<file path="config.mk">
export PLATFORM = ihp-sg13g2
export DESIGN_NAME = pipe_ctrl_unit_flat
export DESIGN_NICKNAME = d
export VERILOG_FILES = /design/src/rtl/pipe_ctrl_pkg.sv /design/src/rtl/pipe_ctrl_unit_if.sv /design/src/rtl/ctrl_decode.sv /design/src/rtl/pipe_ctrl_unit.sv /design/src/flat_wrapper.sv
export SDC_FILE = /design/constraint.sdc
export NUM_CORES = 1
export LEC_CHECK = 0
export BUFFER_PORTS_ARGS = -buffer_cell sg13g2_buf_2
export CORE_MARGIN = 20
export CORE_UTILIZATION = 47
export CTS_CLUSTER_DIAMETER = 80
export DETAILED_ROUTE_END_ITERATION = 7
export PLACE_DENSITY = 0.78
export SLEW_MARGIN = 40
export SYNTH_ARGS = -nofsm -noshare
export SYNTH_HDL_FRONTEND = slang
export SYNTH_HIERARCHICAL = 1
export SYNTH_SLANG_ARGS = --single-unit
</file>
<file path="constraint.sdc">
create_clock -name clk -period 1 [get_ports clk]
set_input_delay 0.15 -clock clk [delete_from_list [all_inputs] [get_ports clk]]
set_output_delay 0.15 -clock clk [all_outputs]
set_load 0.02 [all_outputs]
</file>
<file path="src/rtl/pipe_ctrl_pkg.sv">
// Shared control-word layout, halt-state encoding and ISA opcode/func values
// for the pipelined control unit.
package pipe_ctrl_pkg;

    // Control word: {valid, hlt, wwd, reg_write, mem_to_reg, mem_read, mem_write,
    //                reg_dst[1:0], alu_op[1:0], alu_src}
    localparam int CW           = 12;
    localparam int CTRL_VALID   = 11;
    localparam int CTRL_HLT     = 10;
    localparam int CTRL_WWD     = 9;
    localparam int CTRL_REGWR   = 8;
    localparam int CTRL_MEM2REG = 7;
    localparam int CTRL_MEMRD   = 6;
    localparam int CTRL_MEMWR   = 5;
    localparam int CTRL_REGDST  = 3;   // 2-bit field [4:3]
    localparam int CTRL_ALUOP   = 1;   // 2-bit field [2:1]
    localparam int CTRL_ALUSRC  = 0;

    typedef enum logic [1:0] {
        ST_RUN    = 2'd0,
        ST_DRAIN  = 2'd1,
        ST_HALTED = 2'd2
    } halt_state_e;

    localparam logic [1:0] ALU_ADD  = 2'b00;
    localparam logic [1:0] ALU_OR   = 2'b01;
    localparam logic [1:0] ALU_LHI  = 2'b10;
    localparam logic [1:0] ALU_FUNC = 2'b11;

    localparam logic [1:0] RD_RT  = 2'b00;
    localparam logic [1:0] RD_RD  = 2'b01;
    localparam logic [1:0] RD_R2  = 2'b10;

    // ISA encodings mirrored from opcodes.v
    localparam logic [3:0] OP_BNE = 4'd0,  OP_BEQ = 4'd1,  OP_BGZ = 4'd2,  OP_BLZ = 4'd3;
    localparam logic [3:0] OP_ADI = 4'd4,  OP_ORI = 4'd5,  OP_LHI = 4'd6,  OP_LWD = 4'd7;
    localparam logic [3:0] OP_SWD = 4'd8,  OP_JMP = 4'd9,  OP_JAL = 4'd10, OP_RTYPE = 4'd15;

    localparam logic [5:0] FN_ADD = 6'd0,  FN_SUB = 6'd1,  FN_AND = 6'd2,  FN_ORR = 6'd3;
    localparam logic [5:0] FN_NOT = 6'd4,  FN_TCP = 6'd5,  FN_SHL = 6'd6,  FN_SHR = 6'd7;
    localparam logic [5:0] FN_JPR = 6'd25, FN_JRL = 6'd26, FN_WWD = 6'd28, FN_HLT = 6'd29;

endpackage

</file>
<file path="src/rtl/pipe_ctrl_unit_if.sv">
// ID-side inputs and per-stage control outputs of pipe_ctrl_unit.
// retired_cnt exists only when PIPE_CTRL_RETIRE_CNT_EN is defined.
interface pipe_ctrl_unit_if
    import pipe_ctrl_pkg::*;
#(
    parameter int STAGES   = 3,
    parameter int OPCODE_W = 4,
    parameter int FUNC_W   = 6,
    parameter int CNT_W    = 32
) ();
    logic                   id_valid;
    logic [OPCODE_W-1:0]    opcode;
    logic [FUNC_W-1:0]      func_code;
    logic                   mem_stall;
    logic                   hz_stall;
    logic                   flush;
    logic                   id_ready;
    logic [2:0]             branch_info;
    logic                   id_jrl_jpr;
    logic                   id_jxx;
    logic [STAGES*CW-1:0]   ctrl_pipe;
    logic                   retire;
    logic                   halted;
`ifdef PIPE_CTRL_RETIRE_CNT_EN
    logic [CNT_W-1:0]       retired_cnt;
`endif

    modport slave (
        input  id_valid, opcode, func_code, mem_stall, hz_stall, flush,
`ifdef PIPE_CTRL_RETIRE_CNT_EN
        output retired_cnt,
`endif
        output id_ready, branch_info, id_jrl_jpr, id_jxx, ctrl_pipe, retire, halted
    );

    modport master (
        output id_valid, opcode, func_code, mem_stall, hz_stall, flush,
`ifdef PIPE_CTRL_RETIRE_CNT_EN
        input  retired_cnt,
`endif
        input  id_ready, branch_info, id_jrl_jpr, id_jxx, ctrl_pipe, retire, halted
    );
endinterface

</file>
<file path="src/rtl/ctrl_decode.sv">
// Combinational opcode/func decode into a control word plus branch/jump hints.
// Undefined encodings yield an all-zero word (valid=0).
module ctrl_decode
    import pipe_ctrl_pkg::*;
#(
    parameter int OPCODE_W = 4,
    parameter int FUNC_W   = 6
) (
    input  logic [OPCODE_W-1:0] opcode_i,
    input  logic [FUNC_W-1:0]   func_code_i,
    output logic [CW-1:0]       ctrl_o,
    output logic [2:0]          branch_info_o,
    output logic                id_jrl_jpr_o,
    output logic                id_jxx_o
);
    logic is_rtype;
    logic is_branch;

    assign is_rtype      = (opcode_i == OPCODE_W'(OP_RTYPE));
    assign is_branch     = (opcode_i <= OPCODE_W'(OP_BLZ));
    assign branch_info_o = {is_branch, opcode_i[1:0]};
    assign id_jrl_jpr_o  = is_rtype && (func_code_i == FUNC_W'(FN_JPR) || func_code_i == FUNC_W'(FN_JRL));
    assign id_jxx_o      = id_jrl_jpr_o || (opcode_i == OPCODE_W'(OP_JAL));

    always_comb begin
        ctrl_o = '0;
        case (opcode_i)
            OPCODE_W'(OP_BNE), OPCODE_W'(OP_BEQ), OPCODE_W'(OP_BGZ), OPCODE_W'(OP_BLZ): begin
                ctrl_o[CTRL_VALID]       = 1'b1;
                ctrl_o[CTRL_ALUOP +: 2]  = ALU_FUNC;
            end
            OPCODE_W'(OP_ADI), OPCODE_W'(OP_ORI), OPCODE_W'(OP_LHI): begin
                ctrl_o[CTRL_VALID]       = 1'b1;
                ctrl_o[CTRL_REGWR]       = 1'b1;
                ctrl_o[CTRL_ALUSRC]      = 1'b1;
                ctrl_o[CTRL_ALUOP +: 2]  = (opcode_i == OPCODE_W'(OP_ADI)) ? ALU_ADD :
                                           (opcode_i == OPCODE_W'(OP_ORI)) ? ALU_OR  : ALU_LHI;
            end
            OPCODE_W'(OP_LWD): begin
                ctrl_o[CTRL_VALID]       = 1'b1;
                ctrl_o[CTRL_REGWR]       = 1'b1;
                ctrl_o[CTRL_MEM2REG]     = 1'b1;
                ctrl_o[CTRL_MEMRD]       = 1'b1;
                ctrl_o[CTRL_ALUSRC]      = 1'b1;
            end
            OPCODE_W'(OP_SWD): begin
                ctrl_o[CTRL_VALID]       = 1'b1;
                ctrl_o[CTRL_MEMWR]       = 1'b1;
                ctrl_o[CTRL_ALUSRC]      = 1'b1;
            end
            OPCODE_W'(OP_JMP): ctrl_o[CTRL_VALID] = 1'b1;
            OPCODE_W'(OP_JAL): begin
                ctrl_o[CTRL_VALID]       = 1'b1;
                ctrl_o[CTRL_REGWR]       = 1'b1;
                ctrl_o[CTRL_REGDST +: 2] = RD_R2;
                ctrl_o[CTRL_ALUOP +: 2]  = ALU_FUNC;
            end
            OPCODE_W'(OP_RTYPE): begin
                case (func_code_i)
                    FUNC_W'(FN_ADD), FUNC_W'(FN_SUB), FUNC_W'(FN_AND), FUNC_W'(FN_ORR),
                    FUNC_W'(FN_NOT), FUNC_W'(FN_TCP), FUNC_W'(FN_SHL), FUNC_W'(FN_SHR): begin
                        ctrl_o[CTRL_VALID]       = 1'b1;
                        ctrl_o[CTRL_REGWR]       = 1'b1;
                        ctrl_o[CTRL_REGDST +: 2] = RD_RD;
                        ctrl_o[CTRL_ALUOP +: 2]  = ALU_FUNC;
                    end
                    FUNC_W'(FN_WWD): begin
                        ctrl_o[CTRL_VALID]       = 1'b1;
                        ctrl_o[CTRL_WWD]         = 1'b1;
                        ctrl_o[CTRL_REGDST +: 2] = RD_RD;
                        ctrl_o[CTRL_ALUOP +: 2]  = ALU_FUNC;
                    end
                    FUNC_W'(FN_JRL): begin
                        ctrl_o[CTRL_VALID]       = 1'b1;
                        ctrl_o[CTRL_REGWR]       = 1'b1;
                        ctrl_o[CTRL_REGDST +: 2] = RD_R2;
                        ctrl_o[CTRL_ALUOP +: 2]  = ALU_FUNC;
                    end
                    FUNC_W'(FN_JPR): ctrl_o[CTRL_VALID] = 1'b1;
                    FUNC_W'(FN_HLT): begin
                        ctrl_o[CTRL_VALID]       = 1'b1;
                        ctrl_o[CTRL_HLT]         = 1'b1;
                    end
                    default: ctrl_o = '0;
                endcase
            end
            default: ctrl_o = '0;
        endcase
    end
endmodule

</file>
<file path="src/rtl/pipe_ctrl_unit.sv">
// Decodes ID into a control word and carries it through STAGES registered slices; HLT drains then halts.
// Latency: an accepted instruction sits in slice k after k+1 unfrozen cycles; retire is combinational from WB.
// Backpressure: mem_stall freezes all slices, hz_stall/flush/drain inject bubbles; retired_cnt via PIPE_CTRL_RETIRE_CNT_EN.
module pipe_ctrl_unit
    import pipe_ctrl_pkg::*;
#(
    parameter int STAGES   = 3,
    parameter int OPCODE_W = 4,
    parameter int FUNC_W   = 6,
    parameter int CNT_W    = 32
) (
    input  logic            clk,
    input  logic            reset,
    pipe_ctrl_unit_if.slave bus
);
    if (STAGES < 2 || STAGES > 5 || CNT_W < 1) begin : g_bad_cfg
        $error("pipe_ctrl_unit: STAGES must be 2..5 and CNT_W >= 1");
    end

    logic [CW-1:0]             dec_word;
    logic [CW-1:0]             wb;
    logic [STAGES-1:0][CW-1:0] stage_q, stage_d;
    halt_state_e               state_q;
    logic                      halted_q;
    logic                      accept;
    logic                      hlt_load;

    ctrl_decode #(.OPCODE_W(OPCODE_W), .FUNC_W(FUNC_W)) u_decode (
        .opcode_i      (bus.opcode),
        .func_code_i   (bus.func_code),
        .ctrl_o        (dec_word),
        .branch_info_o (bus.branch_info),
        .id_jrl_jpr_o  (bus.id_jrl_jpr),
        .id_jxx_o      (bus.id_jxx)
    );

    assign bus.id_ready  = !bus.mem_stall && !bus.hz_stall && (state_q == ST_RUN);
    assign accept        = bus.id_valid && bus.id_ready;
    assign hlt_load      = accept && !bus.flush && dec_word[CTRL_HLT];
    assign wb            = stage_q[STAGES-1];
    assign bus.retire    = wb[CTRL_VALID] && !bus.mem_stall;
    assign bus.ctrl_pipe = stage_q;
    assign bus.halted    = halted_q;

    // A flushed or non-accepted ID slot becomes an all-zero bubble in EX.
    always_comb begin
        stage_d = stage_q;
        if (!bus.mem_stall) begin
            stage_d[0] = (accept && !bus.flush) ? dec_word : '0;
            for (int k = 1; k < STAGES; k++) begin
                stage_d[k] = stage_q[k-1];
            end
        end
    end

    always_ff @(posedge clk or posedge reset) begin
        if (reset) begin
            stage_q <= '0;
        end else begin
            stage_q <= stage_d;
        end
    end

    always_ff @(posedge clk or posedge reset) begin
        if (reset) begin
            state_q  <= ST_RUN;
            halted_q <= 1'b0;
        end else begin
            case (state_q)
                ST_RUN:    if (hlt_load) state_q <= ST_DRAIN;
                ST_DRAIN:  if (wb[CTRL_VALID] && wb[CTRL_HLT] && !bus.mem_stall) begin
                               state_q  <= ST_HALTED;
                               halted_q <= 1'b1;
                           end
                ST_HALTED: state_q <= ST_HALTED;
                default:   state_q <= ST_RUN;
            endcase
        end
    end

`ifdef PIPE_CTRL_RETIRE_CNT_EN
    logic [CNT_W-1:0] cnt_q;

    always_ff @(posedge clk or posedge reset) begin
        if (reset) begin
            cnt_q <= '0;
        end else if (bus.retire && !wb[CTRL_HLT] && state_q != ST_HALTED) begin
            cnt_q <= cnt_q + CNT_W'(1);
        end
    end

    assign bus.retired_cnt = cnt_q;
`endif

endmodule

</file>
<file path="src/flat_wrapper.sv">
// flat-port wrapper written by rule: the top's interface ports become plain ports
module pipe_ctrl_unit_flat import pipe_ctrl_pkg::*;
#(
    parameter int STAGES   = 3,
    parameter int OPCODE_W = 4,
    parameter int FUNC_W   = 6,
    parameter int CNT_W    = 32
)
  (clk, reset, bus_id_valid, bus_opcode, bus_func_code, bus_mem_stall, bus_hz_stall, bus_flush, bus_id_ready, bus_branch_info, bus_id_jrl_jpr, bus_id_jxx, bus_ctrl_pipe, bus_retire, bus_halted);
  pipe_ctrl_unit_if #(.STAGES(STAGES), .OPCODE_W(OPCODE_W), .FUNC_W(FUNC_W), .CNT_W(CNT_W)) bus_i ();
  input  logic clk;
  input  logic reset;
  input wire logic [$bits(bus_i.id_valid)-1:0] bus_id_valid;
  input wire logic [$bits(bus_i.opcode)-1:0] bus_opcode;
  input wire logic [$bits(bus_i.func_code)-1:0] bus_func_code;
  input wire logic [$bits(bus_i.mem_stall)-1:0] bus_mem_stall;
  input wire logic [$bits(bus_i.hz_stall)-1:0] bus_hz_stall;
  input wire logic [$bits(bus_i.flush)-1:0] bus_flush;
  output wire logic [$bits(bus_i.id_ready)-1:0] bus_id_ready;
  output wire logic [$bits(bus_i.branch_info)-1:0] bus_branch_info;
  output wire logic [$bits(bus_i.id_jrl_jpr)-1:0] bus_id_jrl_jpr;
  output wire logic [$bits(bus_i.id_jxx)-1:0] bus_id_jxx;
  output wire logic [$bits(bus_i.ctrl_pipe)-1:0] bus_ctrl_pipe;
  output wire logic [$bits(bus_i.retire)-1:0] bus_retire;
  output wire logic [$bits(bus_i.halted)-1:0] bus_halted;
  assign bus_i.id_valid = bus_id_valid;
  assign bus_i.opcode = bus_opcode;
  assign bus_i.func_code = bus_func_code;
  assign bus_i.mem_stall = bus_mem_stall;
  assign bus_i.hz_stall = bus_hz_stall;
  assign bus_i.flush = bus_flush;
  assign bus_id_ready = bus_i.id_ready;
  assign bus_branch_info = bus_i.branch_info;
  assign bus_id_jrl_jpr = bus_i.id_jrl_jpr;
  assign bus_id_jxx = bus_i.id_jxx;
  assign bus_ctrl_pipe = bus_i.ctrl_pipe;
  assign bus_retire = bus_i.retire;
  assign bus_halted = bus_i.halted;
  pipe_ctrl_unit #(.STAGES(STAGES), .OPCODE_W(OPCODE_W), .FUNC_W(FUNC_W), .CNT_W(CNT_W)) u_core (.clk(clk), .reset(reset), .bus(bus_i));
endmodule
</file>
==> results.md, run 1 <==
* Commonest non-fill, non-tap cells in the layout: 59 x buf_2, 39 x dfrbpq_1, 24 x mux2_1, 21 x o21ai_1, 20 x buf_1
* Longest Clk Path Bufs at 2
* CP arrival at 0.81 ns
* Clk slew on worst S/H paths at 0.04 ns
* RSZ-0062 raised after global routing: true
* FF-to-FF End: u_core/bus.ctrl_pipe[10]$_DFFE_PP0N_
* Worst slew margin at 91.6%
* Drt wl/cell at about 23 um
* Total power at 0.00304 W
* Max-fanout violation count at 0
* Total CTS buffers at 9
* P per Cell Area at approximately 740 mW/mm2
* # hold bufs at CTS at 0
* P_leak at about 180 nW
* GRT Resource Usage Total at under 10%
* Final min period at slightly below 1 ns
* Critical path class: input port to output pin
* Largest net degree at the start of global routing at 9
* Worst Path Max Fanout at 3
* Dpl hpwl at roughly 4.7 mm
* Worst Setup End Kind: output pin
* Multiplexer share of the synthesized area at between 10% and 20%
* Filler Cell Count at between 300 and 400
* Fin crit share at 96.1%
* CTS Sinks at 39
* Fmax at 1040 MHz
* Vias at 1343
* Post-Syn Instances at between 150 and 200
* Die Wd at between 100 and 150 um
* Place WS at -0.00887 ns
* Final hold violation count at 0
* Fin. max-slew vios at 0
* Sequential area share after synthesis at roughly 58%
* Grt total ovfl at 0
* Ys flop type: dfrbpq_1
* Final instance area at roughly 0.0041 mm2
* Vias in the first global route at around 1400
* Actual slew at the worst max-slew pin at about 0.21 ns
* Cell Area, Synth at ~0.0033 mm2
* Initial antenna violation count at 0
* Synthesis Warnings at 5
* Sequential standard cell area at 0.00191 mm2
* TritonCTS clock tree: built
* Pre-antenna DRT Iters at 4
* Yosys cell types at 26
* Initial Util at 49.8%
* Synthesized flop and latch total at 39
* # diodes at 0
* Io pins at 60
* DR iter-0 viols at 67
* Compound-cell area share of the yosys netlist at 6.98%
* Vias per cell at between 5 and 6
* XOR/XNOR Fraction of Synth Area at under 10%
* First-pass GRT wire length at 8.90 mm
* Placer Congestion at 0.554
* Layout Nets at 270
* Max cap viols at 0
* Remaining antenna violation count at 0
* Share of post-route cells with drive strength above 1 at between 30% and 40%
* H-tree Lvls at 3
* Hold WC Path Type: input port to async pin
* Post-synthesis simple-gate area fraction at approximately 15%
* DRC violations left at 0
* CORE AREA at 0.00663 mm2
* FF-to-FF Start: u_core/state_q[0]$_DFFE_PP0P_
* Die Ht at around 120 um
* Multi-input gate area at between 0.001 and 0.0015 mm2
* Final WS setup at 0.0389 ns
* Area grow syn2layout at 24.8%
* Largest family of logic cells by synthesized area: simple AND/OR/NAND/NOR gates
* Status: completed
* IO Port Bufs at between 50 and 60
* Worst-case reg-to-reg path depth at 4
* R2R setup slack at roughly 0.11 ns
* Req. time, crit path at 0.85 ns
* Final setup vio count at 0
* Std-Cell Rows at 21
* Clk Latency, worst-skew pair at approximately 0.22 ns
* Syn_nets at roughly 190
* Die area at 0.0153 mm2
* Skew final at 0.00489 ns
* Root Driver: buf_4
* Synthesized area per cell at 19.3 um2
* Most common cell after layout, fill and taps aside: buf_2
* Fin Hold WS at between 0.15 and 0.2 ns
* Peak supply drop at roughly 0.0063 V
* Well Taps at 0
* Final core occ at slightly above 60%
* Area after DPL at 0.00392 mm2
* Post-Route WL at around 5.8 mm
* CP startpoint kind: input port
## cells in the mapped netlist (2+ instances only)
library cell / count / area share (%)
o21ai_1: 21 / 5.8
nand2_1: 17 / 3.7
or2_1: 3 / 0.82
nand2b_1: 7 / 1.9
a21oi_1: 3 / 0.82
nand4_1: 2 / 0.66
mux2_1: 24 / 13
nand3b_1: 3 / 1.2
nor4_2: 2 / 1.3
inv_1: 16 / 2.6
buf_2: 2 / 0.55
xnor2_1: 2 / 0.88
nor2_1: 6 / 1.3
nor3_1: 2 / 0.55
nor2b_1: 3 / 0.82
nand3_1: 4 / 1.1
dfrbpq_1: 39 / 58
buf_1: 7 / 1.5
## final cells by class
type	instances	area share (%)
Clock buffer	9	3.17
Clock inverter	1	0.132
Inverter	16	2.16
Multi-Input combinational cell	105	29.1
Sequential cell	39	46.4
Timing Repair Buffer	83	19.1
## critical path: stages
cell,delay [ns]
buf_16,0.05
nor2b_2,0.09
nand4_1,0.15
nor4_2,0.15
or2_1,0.14
buf_8,0.08
## repair_timing
action                     CTS  global route
setup endpoints to repair    0             5
gates resized for setup      0             4
setup buffers                0             1
## worst max path at each step
| stage | endpoint | slack (ns) | cells after the start | startpoint |
|---|---|---|---|---|
| 2_1_floorplan | bus_id_jxx | -0.07 | 4 | bus_opcode[2] |
| 3_3_place_gp | bus_id_jxx | 0.03 | 6 | bus_opcode[2] |
| 3_5_place_dp | u_core/bus.ctrl_pipe[10]$_DFFE_PP0N_ | -0.009 | 7 | bus_opcode[2] |
| 4_1_cts | bus_id_jxx | 0.0002 | 6 | bus_opcode[2] |
| 5_1_grt | bus_id_jxx | -0.03 | 6 | bus_opcode[2] |
| 6_report | bus_id_jxx | 0.04 | 6 | bus_opcode[2] |
## kinds of logic after synthesis
group,Yosys count
muxes,24
xor gates and xnor gates,3
buffers and inverters,27
DFF,39
AOI/OAI and AO/OA,25
and+or+nand+nor,53
## per-stage QoR
| stage | instances | setup TNS, ns |
|---|---|---|
| after global routing | 253 | -0.0258 |
| after global placement | 242 | 0 |
| after CTS | 252 | 0 |
| final | 253 | 0 |
| after floorplan | 171 | -0.0724 |
| after detailed placement | 242 | -0.00887 |
## sequential cells by signal, indices dropped and copies added (netlist names)
signal / cells
u_core/bus.ctrl_pipe: 24
u_core/bus.halted: 1
u_core/wb: 12
u_core/state_q: 2
## report_power, final
group	internal (W)	switching (W)	total (W)
Sequential	0.00214	0.0000125	0.00215
Clock	0.000332	0.000315	0.000648
Combinational	0.000117	0.000123	0.000240
Total	0.00259	0.000450	0.00304
## layer usage
layer,routed length (um),track usage [%],vias up
Metal5,0,0,-
Metal4,0,0,0
Metal3,2520,8.32,0
Metal2,3310,12.7,583
Metal1,-,-,760
(Power assumes the default switching activity.)
==> run 2, diff against run 1 <==
Settings changed: CORE_UTILIZATION 47 to 45, PLACE_DENSITY 0.78 to 0.77, SYNTH_HIERARCHICAL 1 to unset.
==> results.md, run 2 <==
* Status: completed
* Area grow syn2layout at 27.3%
* Fin crit share at 95.1% (-1.0 points)
* Vias in the first global route at 1342 (-6.9%)
* DR iter-0 viols at 62 (-7.5%)
* FF-to-FF End: u_core.bus.ctrl_pipe[2]$_DFFE_PP0N_
* Final min period at 0.951 ns (-0.0104 ns)
* R2R setup slack at 0.06 ns (-0.05 ns)
* First-pass GRT wire length at 8.97 mm (+0.81%)
* Sum Neg Setup Slack at 0 ns (unchanged)
* Compound-cell area share of the yosys netlist at 9.11% (+2.1 points)
* GRT Resource Usage Total at 5.81% (+0.69 points)
* Well Taps at 0 (unchanged)
* Max-fanout violation count at 0 (unchanged)
* DRC violations left at 0 (unchanged)
* Synthesized flop and latch total at 36 (-7.7%)
* CP startpoint kind: input port
* Die area at 0.0146 mm2 (-5.1%)
* Clock network power share at 22.7% (+1.4 points)
* Final Non-Filler Cells at 227 (-10%)
* Critical Path Source: bus_func_code[5]
* Fin Hold WS at 0.171 ns (-0.0159 ns)
* Largest family of logic cells by synthesized area: simple AND/OR/NAND/NOR gates
* Psw at 0.000464 W (+3.0%)
* RSZ-0062 raised after global routing: true
* Hold Path Stages at 3
* Grt total ovfl at 0 (unchanged)
* CP arrival at 0.80 ns (about the same)
* Max reg flops at 22 (-8.3%)
* IO Port Bufs at 59 (unchanged)
* Initial Util at 48.3% (-1.5 points)
* CORE AREA at 0.00606 mm2 (-8.6%)
* Cell accounting for the most synthesized area: dfrbpq_1
* FF-to-FF Start: u_core.state_q[1]$_DFFE_PP0P_
* Worst-case reg-to-reg path depth at 5 (+1)
* Synthesized area per cell at 20.5 um2 (+6.0%)
* Vias per cell at 5.66 (+6.6%)
* CTS Sinks at 36 (-7.7%)
* P per Cell Area at 781 mW/mm2 (+5.9%)
* Clk slew on worst S/H paths at 0.04 ns (about the same)
* Worst Setup End Kind: output pin
* H-tree Lvls at 3 (unchanged)
* # hold bufs at CTS at 0 (unchanged)
* Synthesis Warnings at 1 (-4)
* Worst Path Max Fanout at 3 (unchanged)
* # diodes at 0 (unchanged)
* Sw frac at 15.9% (+1.1 points)
* Post-Syn Instances at 143 (-16%)
* Yosys cell types at 24 (-7.7%)
* Clk Latency, worst-skew pair at 0.22 ns (about the same)
* Most common cell in the netlist: dfrbpq_1
* Initial antenna violation count at 0 (unchanged)
* Share of post-route cells with drive strength above 1 at 33.5% (+3.0 points)
* Critical path class: input port to output pin
* Cell Count Post-Placement at 210 (-13%)
* P_int at 0.00245 W (-5.5%)
* Most common cell after layout, fill and taps aside: buf_2
* Layout Nets at 241 (-11%)
* Peak supply drop at 0.00262 V (-59%)
* Worst slew margin at 91.3% (-0.35 points)
* Sequential share of power at 69.2% (-1.6 points)
* Multiplexer share of the synthesized area at 12.4% (-0.79 points)
* Post-Route WL at 5.96 mm (+2.1%)
* Post-synth top area share at 60.3% (+2.4 points)
* Std-Cell Rows at 20 (-4.8%)
* Fin. max-slew vios at 0 (unchanged)
* Syn_nets at 159 (-15%)
* Io pins at 60 (unchanged)
* XOR/XNOR Fraction of Synth Area at 0.992% (-0.33 points)
* Die Ht at 121 um (-2.6%)
* Largest net degree at the start of global routing at 9 (unchanged)
* Die Wd at 121 um (-2.6%)
* Main area contributors after synthesis: dfrbpq_1 60%, mux2_1 12%, buf_1 2.5%, nand2_1 2.5%, a22oi_1 2.2%
* Post-synth top cells: 36 x dfrbpq_1, 20 x mux2_1, 10 x buf_1, 10 x inv_1, 10 x nand2_1
* Actual slew at the worst max-slew pin at 0.218 ns (+0.00877 ns)
* Cell Area, Synth at 0.00293 mm2 (-11%)
* P_leak at 169 nW (-5.5%)
* Final setup vio count at 0 (unchanged)
* Final hold violation count at 0 (unchanged)
* Total CTS buffers at 9 (unchanged)
* Req. time, crit path at 0.85 ns (about the same)
* Hold WC Path Type: input port to flop
* Drt wl/cell at 26.2 um (+14%)
* Max cap viols at 0 (unchanged)
* Sequential area share after synthesis at 60.3% (+2.4 points)
* Placer Congestion at 0.541 (-2.4%)
* Fmax at 1050 MHz (+1.1%)
* Remaining antenna violation count at 0 (unchanged)
* Pre-antenna DRT Iters at 4 (unchanged)
* Root Driver: buf_4
* Skew final at 0.00434 ns (-0.000552 ns)
* Vias at 1284 (-4.4%)
* Dpl hpwl at 4.87 mm (+3.6%)
* Comb power frac at 8.1% (+0.2 points)
* Hold path startpoint: bus_func_code[0]
* Commonest non-fill, non-tap cells in the layout: 62 x buf_2, 35 x dfrbpq_1, 20 x mux2_1, 18 x buf_1, 14 x inv_1
* Hold EP: u_core.bus.ctrl_pipe[10]$_DFFE_PP0N_
* Post-synthesis simple-gate area fraction at 12.9% (-1.9 points)
* TritonCTS clock tree: built
* Longest Clk Path Bufs at 2 (unchanged)
* Ys flop type: dfrbpq_1
run 2: power groups by stage:
stage	clock network, W	registers [W]	logic [W]
3_5_place_dp	0	0.00204	0.000239
2_1_floorplan	0	0.00206	0.000107
5_1_grt	0.000735	0.00202	0.000256
3_3_place_gp	0	0.00204	0.000234
6_report	0.000660	0.00201	0.000236
4_1_cts	0.000680	0.00201	0.000240
run 2: per-stage QoR:
step,utilization [%],area [um2],setup slack [ns],power [W]
finish,61.5,3720,0.0494,0.00291
global route,61.5,3720,-0.00511,0.00301
CTS,61.0,3690,0.00618,0.00293
detailed placement,58.4,3540,-0.0163,0.00228
global placement,58.4,3540,0.0454,0.00227
floorplan,-,2930,-0.00716,0.00216
run 2: layout make-up:
type	count	area (um2)
clock buffer	9	131
clock inverter	4	21.8
fill	315	2340
inverter	10	54.4
multi-input combinational	87	1040
sequential	36	1770
timing repair buffer	81	717
run 2: cells by family (layout without fill, tap and decap cells):
kind of cell              Yosys count  count (layout)
muxes                              20              20
and+or+nand+nor                    40              40
xor gates and xnor gates            2               2
AOI/OAI and AO/OA                  25              25
buffers and inverters              20             104
DFF                                36              36
run 2: metal layers:
metal   vias to the layer above  global-route usage, %  wire [um]
Metal1                      686                      -          -
Metal2                      574                   16.4       3570
Metal3                       22                   7.96       2310
Metal4                        2                      0         67
Metal5                        -                      0          8
run 2: worst max path at each step:
| stage | endpoint | cells past startpoint | slack [ns] |
|---|---|---|---|
| global route | u_core.bus.ctrl_pipe[2]$_DFFE_PP0N_ | 5 | -0.005 |
| global placement | u_core.bus.ctrl_pipe[1]$_DFFE_PP0N_ | 6 | 0.05 |
| finish | bus_id_jxx | 6 | 0.05 |
| CTS | bus_id_jxx | 6 | 0.006 |
| floorplan | u_core.bus.ctrl_pipe[1]$_DFFE_PP0N_ | 5 | -0.007 |
| detailed placement | u_core.bus.ctrl_pipe[2]$_DFFE_PP0N_ | 6 | -0.02 |
run 2: repair_timing:
item / 4_1_cts / 5_1_grt
setup buffers: 0 / 4
gates resized for setup: 0 / 1
endpoints found under the setup margin: 0 / 3
run 2: worst max-delay path, stage by stage:
cell	delay (ns)
buf_2	0.06
nand2b_1	0.12
nor4_2	0.18
and2_1	0.13
or2_1	0.07
buf_2	0.09
==> run 3, diff against run 2 <==
Settings changed: CORE_UTILIZATION 45 to 54, PLACE_DENSITY 0.77 to 0.87.
Clock period 1 ns to 1.1 ns, I/O delays scaled along.
==> results.md, run 3 (same netlist as run 2, synthesis figures left out) <==
* Status: completed
* Largest net degree at the start of global routing at 9 (unchanged)
* FF-to-FF End: u_core.bus.ctrl_pipe[2]$_DFFE_PP0N_
* Max cap viols at 0 (unchanged)
* Fin Hold WS at 0.175 ns (+0.00431 ns)
* Io pins at 60 (unchanged)
* Root Driver: buf_4
* FF-to-FF Start: u_core.state_q[0]$_DFFE_PP0P_
* H-tree Lvls at 3 (unchanged)
* Worst-case reg-to-reg path depth at 5 (unchanged)
* IO Port Bufs at 59 (unchanged)
* Area grow syn2layout at 24.2%
* GRT Resource Usage Total at 6.59% (+0.78 points)
* Actual slew at the worst max-slew pin at 0.225 ns (+0.00638 ns)
* Commonest non-fill, non-tap cells in the layout: 59 x buf_2, 36 x dfrbpq_1, 20 x mux2_1, 14 x inv_1, 13 x buf_1
* Sum Neg Setup Slack at 0 ns (unchanged)
* DRC violations left at 0 (unchanged)
* Final setup vio count at 0 (unchanged)
* Hold Path Stages at 3 (unchanged)
* GRT busiest layer: Metal2
* R2R setup slack at 0.10 ns (+0.04 ns)
* Vias in the first global route at 1285 (-4.2%)
* Metal2 Resource Use GR at 19.2% (+2.9 points)
* DR iter-0 viols at 68 (+9.7%)
* Grt total ovfl at 0 (unchanged)
* CP arrival at 0.86 ns (+0.06 ns)
* Total CTS buffers at 9 (unchanged)
* Skew final at 0.00401 ns (-0.000334 ns)
* Final min period at 1.03 ns
* Critical path class: input port to output pin
* Clk Latency, worst-skew pair at 0.22 ns (about the same)
* Vias per cell at 5.67 (+0.32%)
* P per Cell Area at 724 mW/mm2 (-7.4%)
* CORE AREA at 0.00500 mm2 (-18%)
* # diodes at 0 (unchanged)
* Final hold violation count at 0 (unchanged)
* Most common cell after layout, fill and taps aside: buf_2
* Peak supply drop at 0.00468 V (+78%)
* Initial Util at 58.6% (+10 points)
* Fmax at about 970 MHz
* RSZ-0062 raised after global routing: false
* Vias at 1237 (-3.7%)
* Hold path startpoint: bus_opcode[0]
* Cell Count Post-Placement at 205 (-2.4%)
* Die area at 0.0129 mm2 (-11%)
* Longest Clk Path Bufs at 2 (unchanged)
* Initial antenna violation count at 0 (unchanged)
* Placer Congestion at 0.569 (+5.0%)
* Drt wl/cell at 27.1 um (+3.3%)
* Remaining antenna violation count at 0 (unchanged)
* Pre-antenna DRT Iters at 4 (unchanged)
* Req. time, crit path at 0.94 ns (+0.09 ns)
* Max-fanout violation count at 0 (unchanged)
* TritonCTS clock tree: built
* Die Ht at 114 um (-5.8%)
* CP startpoint kind: input port
* Die Wd at 114 um (-5.8%)
* Share of post-route cells with drive strength above 1 at 32.6% (-0.91 points)
* Worst Setup End Kind: output pin
* Metal4 Usage GRT at 0% (unchanged)
* Fin. max-slew vios at 0 (unchanged)
* Well Taps at 0 (unchanged)
* Worst Path Max Fanout at 6 (+3)
* P_leak at 107 nW (-37%)
* Metal3 Resource Use GR at 8.52% (+0.57 points)
* CTS Sinks at 36 (unchanged)
* Layout Nets at 232 (-3.7%)
* Final Non-Filler Cells at 218 (-4.0%)
* Post-Route WL at 5.91 mm (-0.76%)
* Worst slew margin at 91.0% (-0.25 points)
* First-pass GRT wire length at 8.88 mm (-0.97%)
* Final core occ at 72.8% (+11 points)
* Dpl hpwl at 4.88 mm (+0.12%)
* Hold EP: u_core.bus.ctrl_pipe[1]$_DFFE_PP0N_
* Fin crit share at between 90 and 100%
* Max reg flops at 22 (unchanged)
* Std-Cell Rows at 18 (-10%)
* Hold WC Path Type: input port to flop
* Post-CTS Setup Inserts at 0 (unchanged)
* Clk slew on worst S/H paths at 0.04 ns (about the same)
==> run 3: cell types whose count changed in the layout (fill, tap and decap cells not counted), sizes merged <==
cell,change
buf,-9
==> run 3: worst max-delay path by stage <==
| stage | from | cells after the start | slack, ns | endpoint |
|---|---|---|---|---|
| 6_report | bus_opcode[0] | 6 | 0.07 | bus_id_jxx |
| 5_1_grt | bus_opcode[0] | 6 | 0.003 | bus_id_jxx |
| 4_1_cts | bus_opcode[2] | 6 | 0.06 | bus_id_jxx |
| 3_5_place_dp | bus_opcode[2] | 6 | 0.05 | u_core.bus.ctrl_pipe[2]$_DFFE_PP0N_ |
| 3_3_place_gp | bus_mem_stall | 6 | 0.10 | u_core.bus.ctrl_pipe[2]$_DFFE_PP0N_ |
| 2_1_floorplan | u_core.state_q[0]$_DFFE_PP0P_ | 5 | 0.03 | u_core.bus.ctrl_pipe[2]$_DFFE_PP0N_ |
==> run 3: power by group <==
| group | total [W] | switching (W) | internal (W) |
|---|---|---|---|
| logic | 0.000207 | 0.000116 | 0.0000907 |
| clock network | 0.000593 | 0.000283 | 0.000310 |
| registers | 0.00183 | 0.0000156 | 0.00182 |
| total | 0.00263 | 0.000416 | 0.00222 |
==> run 3: what timing repair did <==
action / CTS / global route
resized for setup: 0 / 0
hold buffers: 0 / 0
endpoints found under the setup margin: 0 / 1
==> run 3: layout make-up <==
| class | count | area, um2 |
|---|---|---|
| Clock buffer | 9 | 131 |
| Clock inverter | 4 | 21.8 |
| Fill cell | 233 | 1360 |
| Inverter | 10 | 54.4 |
| Multi-Input combinational cell | 87 | 1040 |
| Sequential cell | 36 | 1760 |
| Timing Repair Buffer | 72 | 630 |
==> run 3: metal layers <==
layer | vias up | wire length [um]
Metal5 | - | 0
Metal2 | 563 | 3570
Metal1 | 662 | -
Metal3 | 12 | 2280
Metal4 | 0 | 56
==> run 3: stage by stage <==
stage | area (um2) | setup WS, ns | power [W]
after floorplan | 2930 | 0.0305 | 0.00197
after global placement | 3480 | 0.102 | 0.00205
after detailed placement | 3480 | 0.0544 | 0.00206
after CTS | 3640 | 0.0633 | 0.00264
after global routing | 3640 | 0.00288 | 0.00271
final | 3640 | 0.0731 | 0.00263
==> run 3: critical path: stages <==
cell	delay [ns]
buf_2	0.08
nand2_1	0.11
nor4_2	0.20
and2_1	0.14
or2_1	0.07
buf_2	0.09
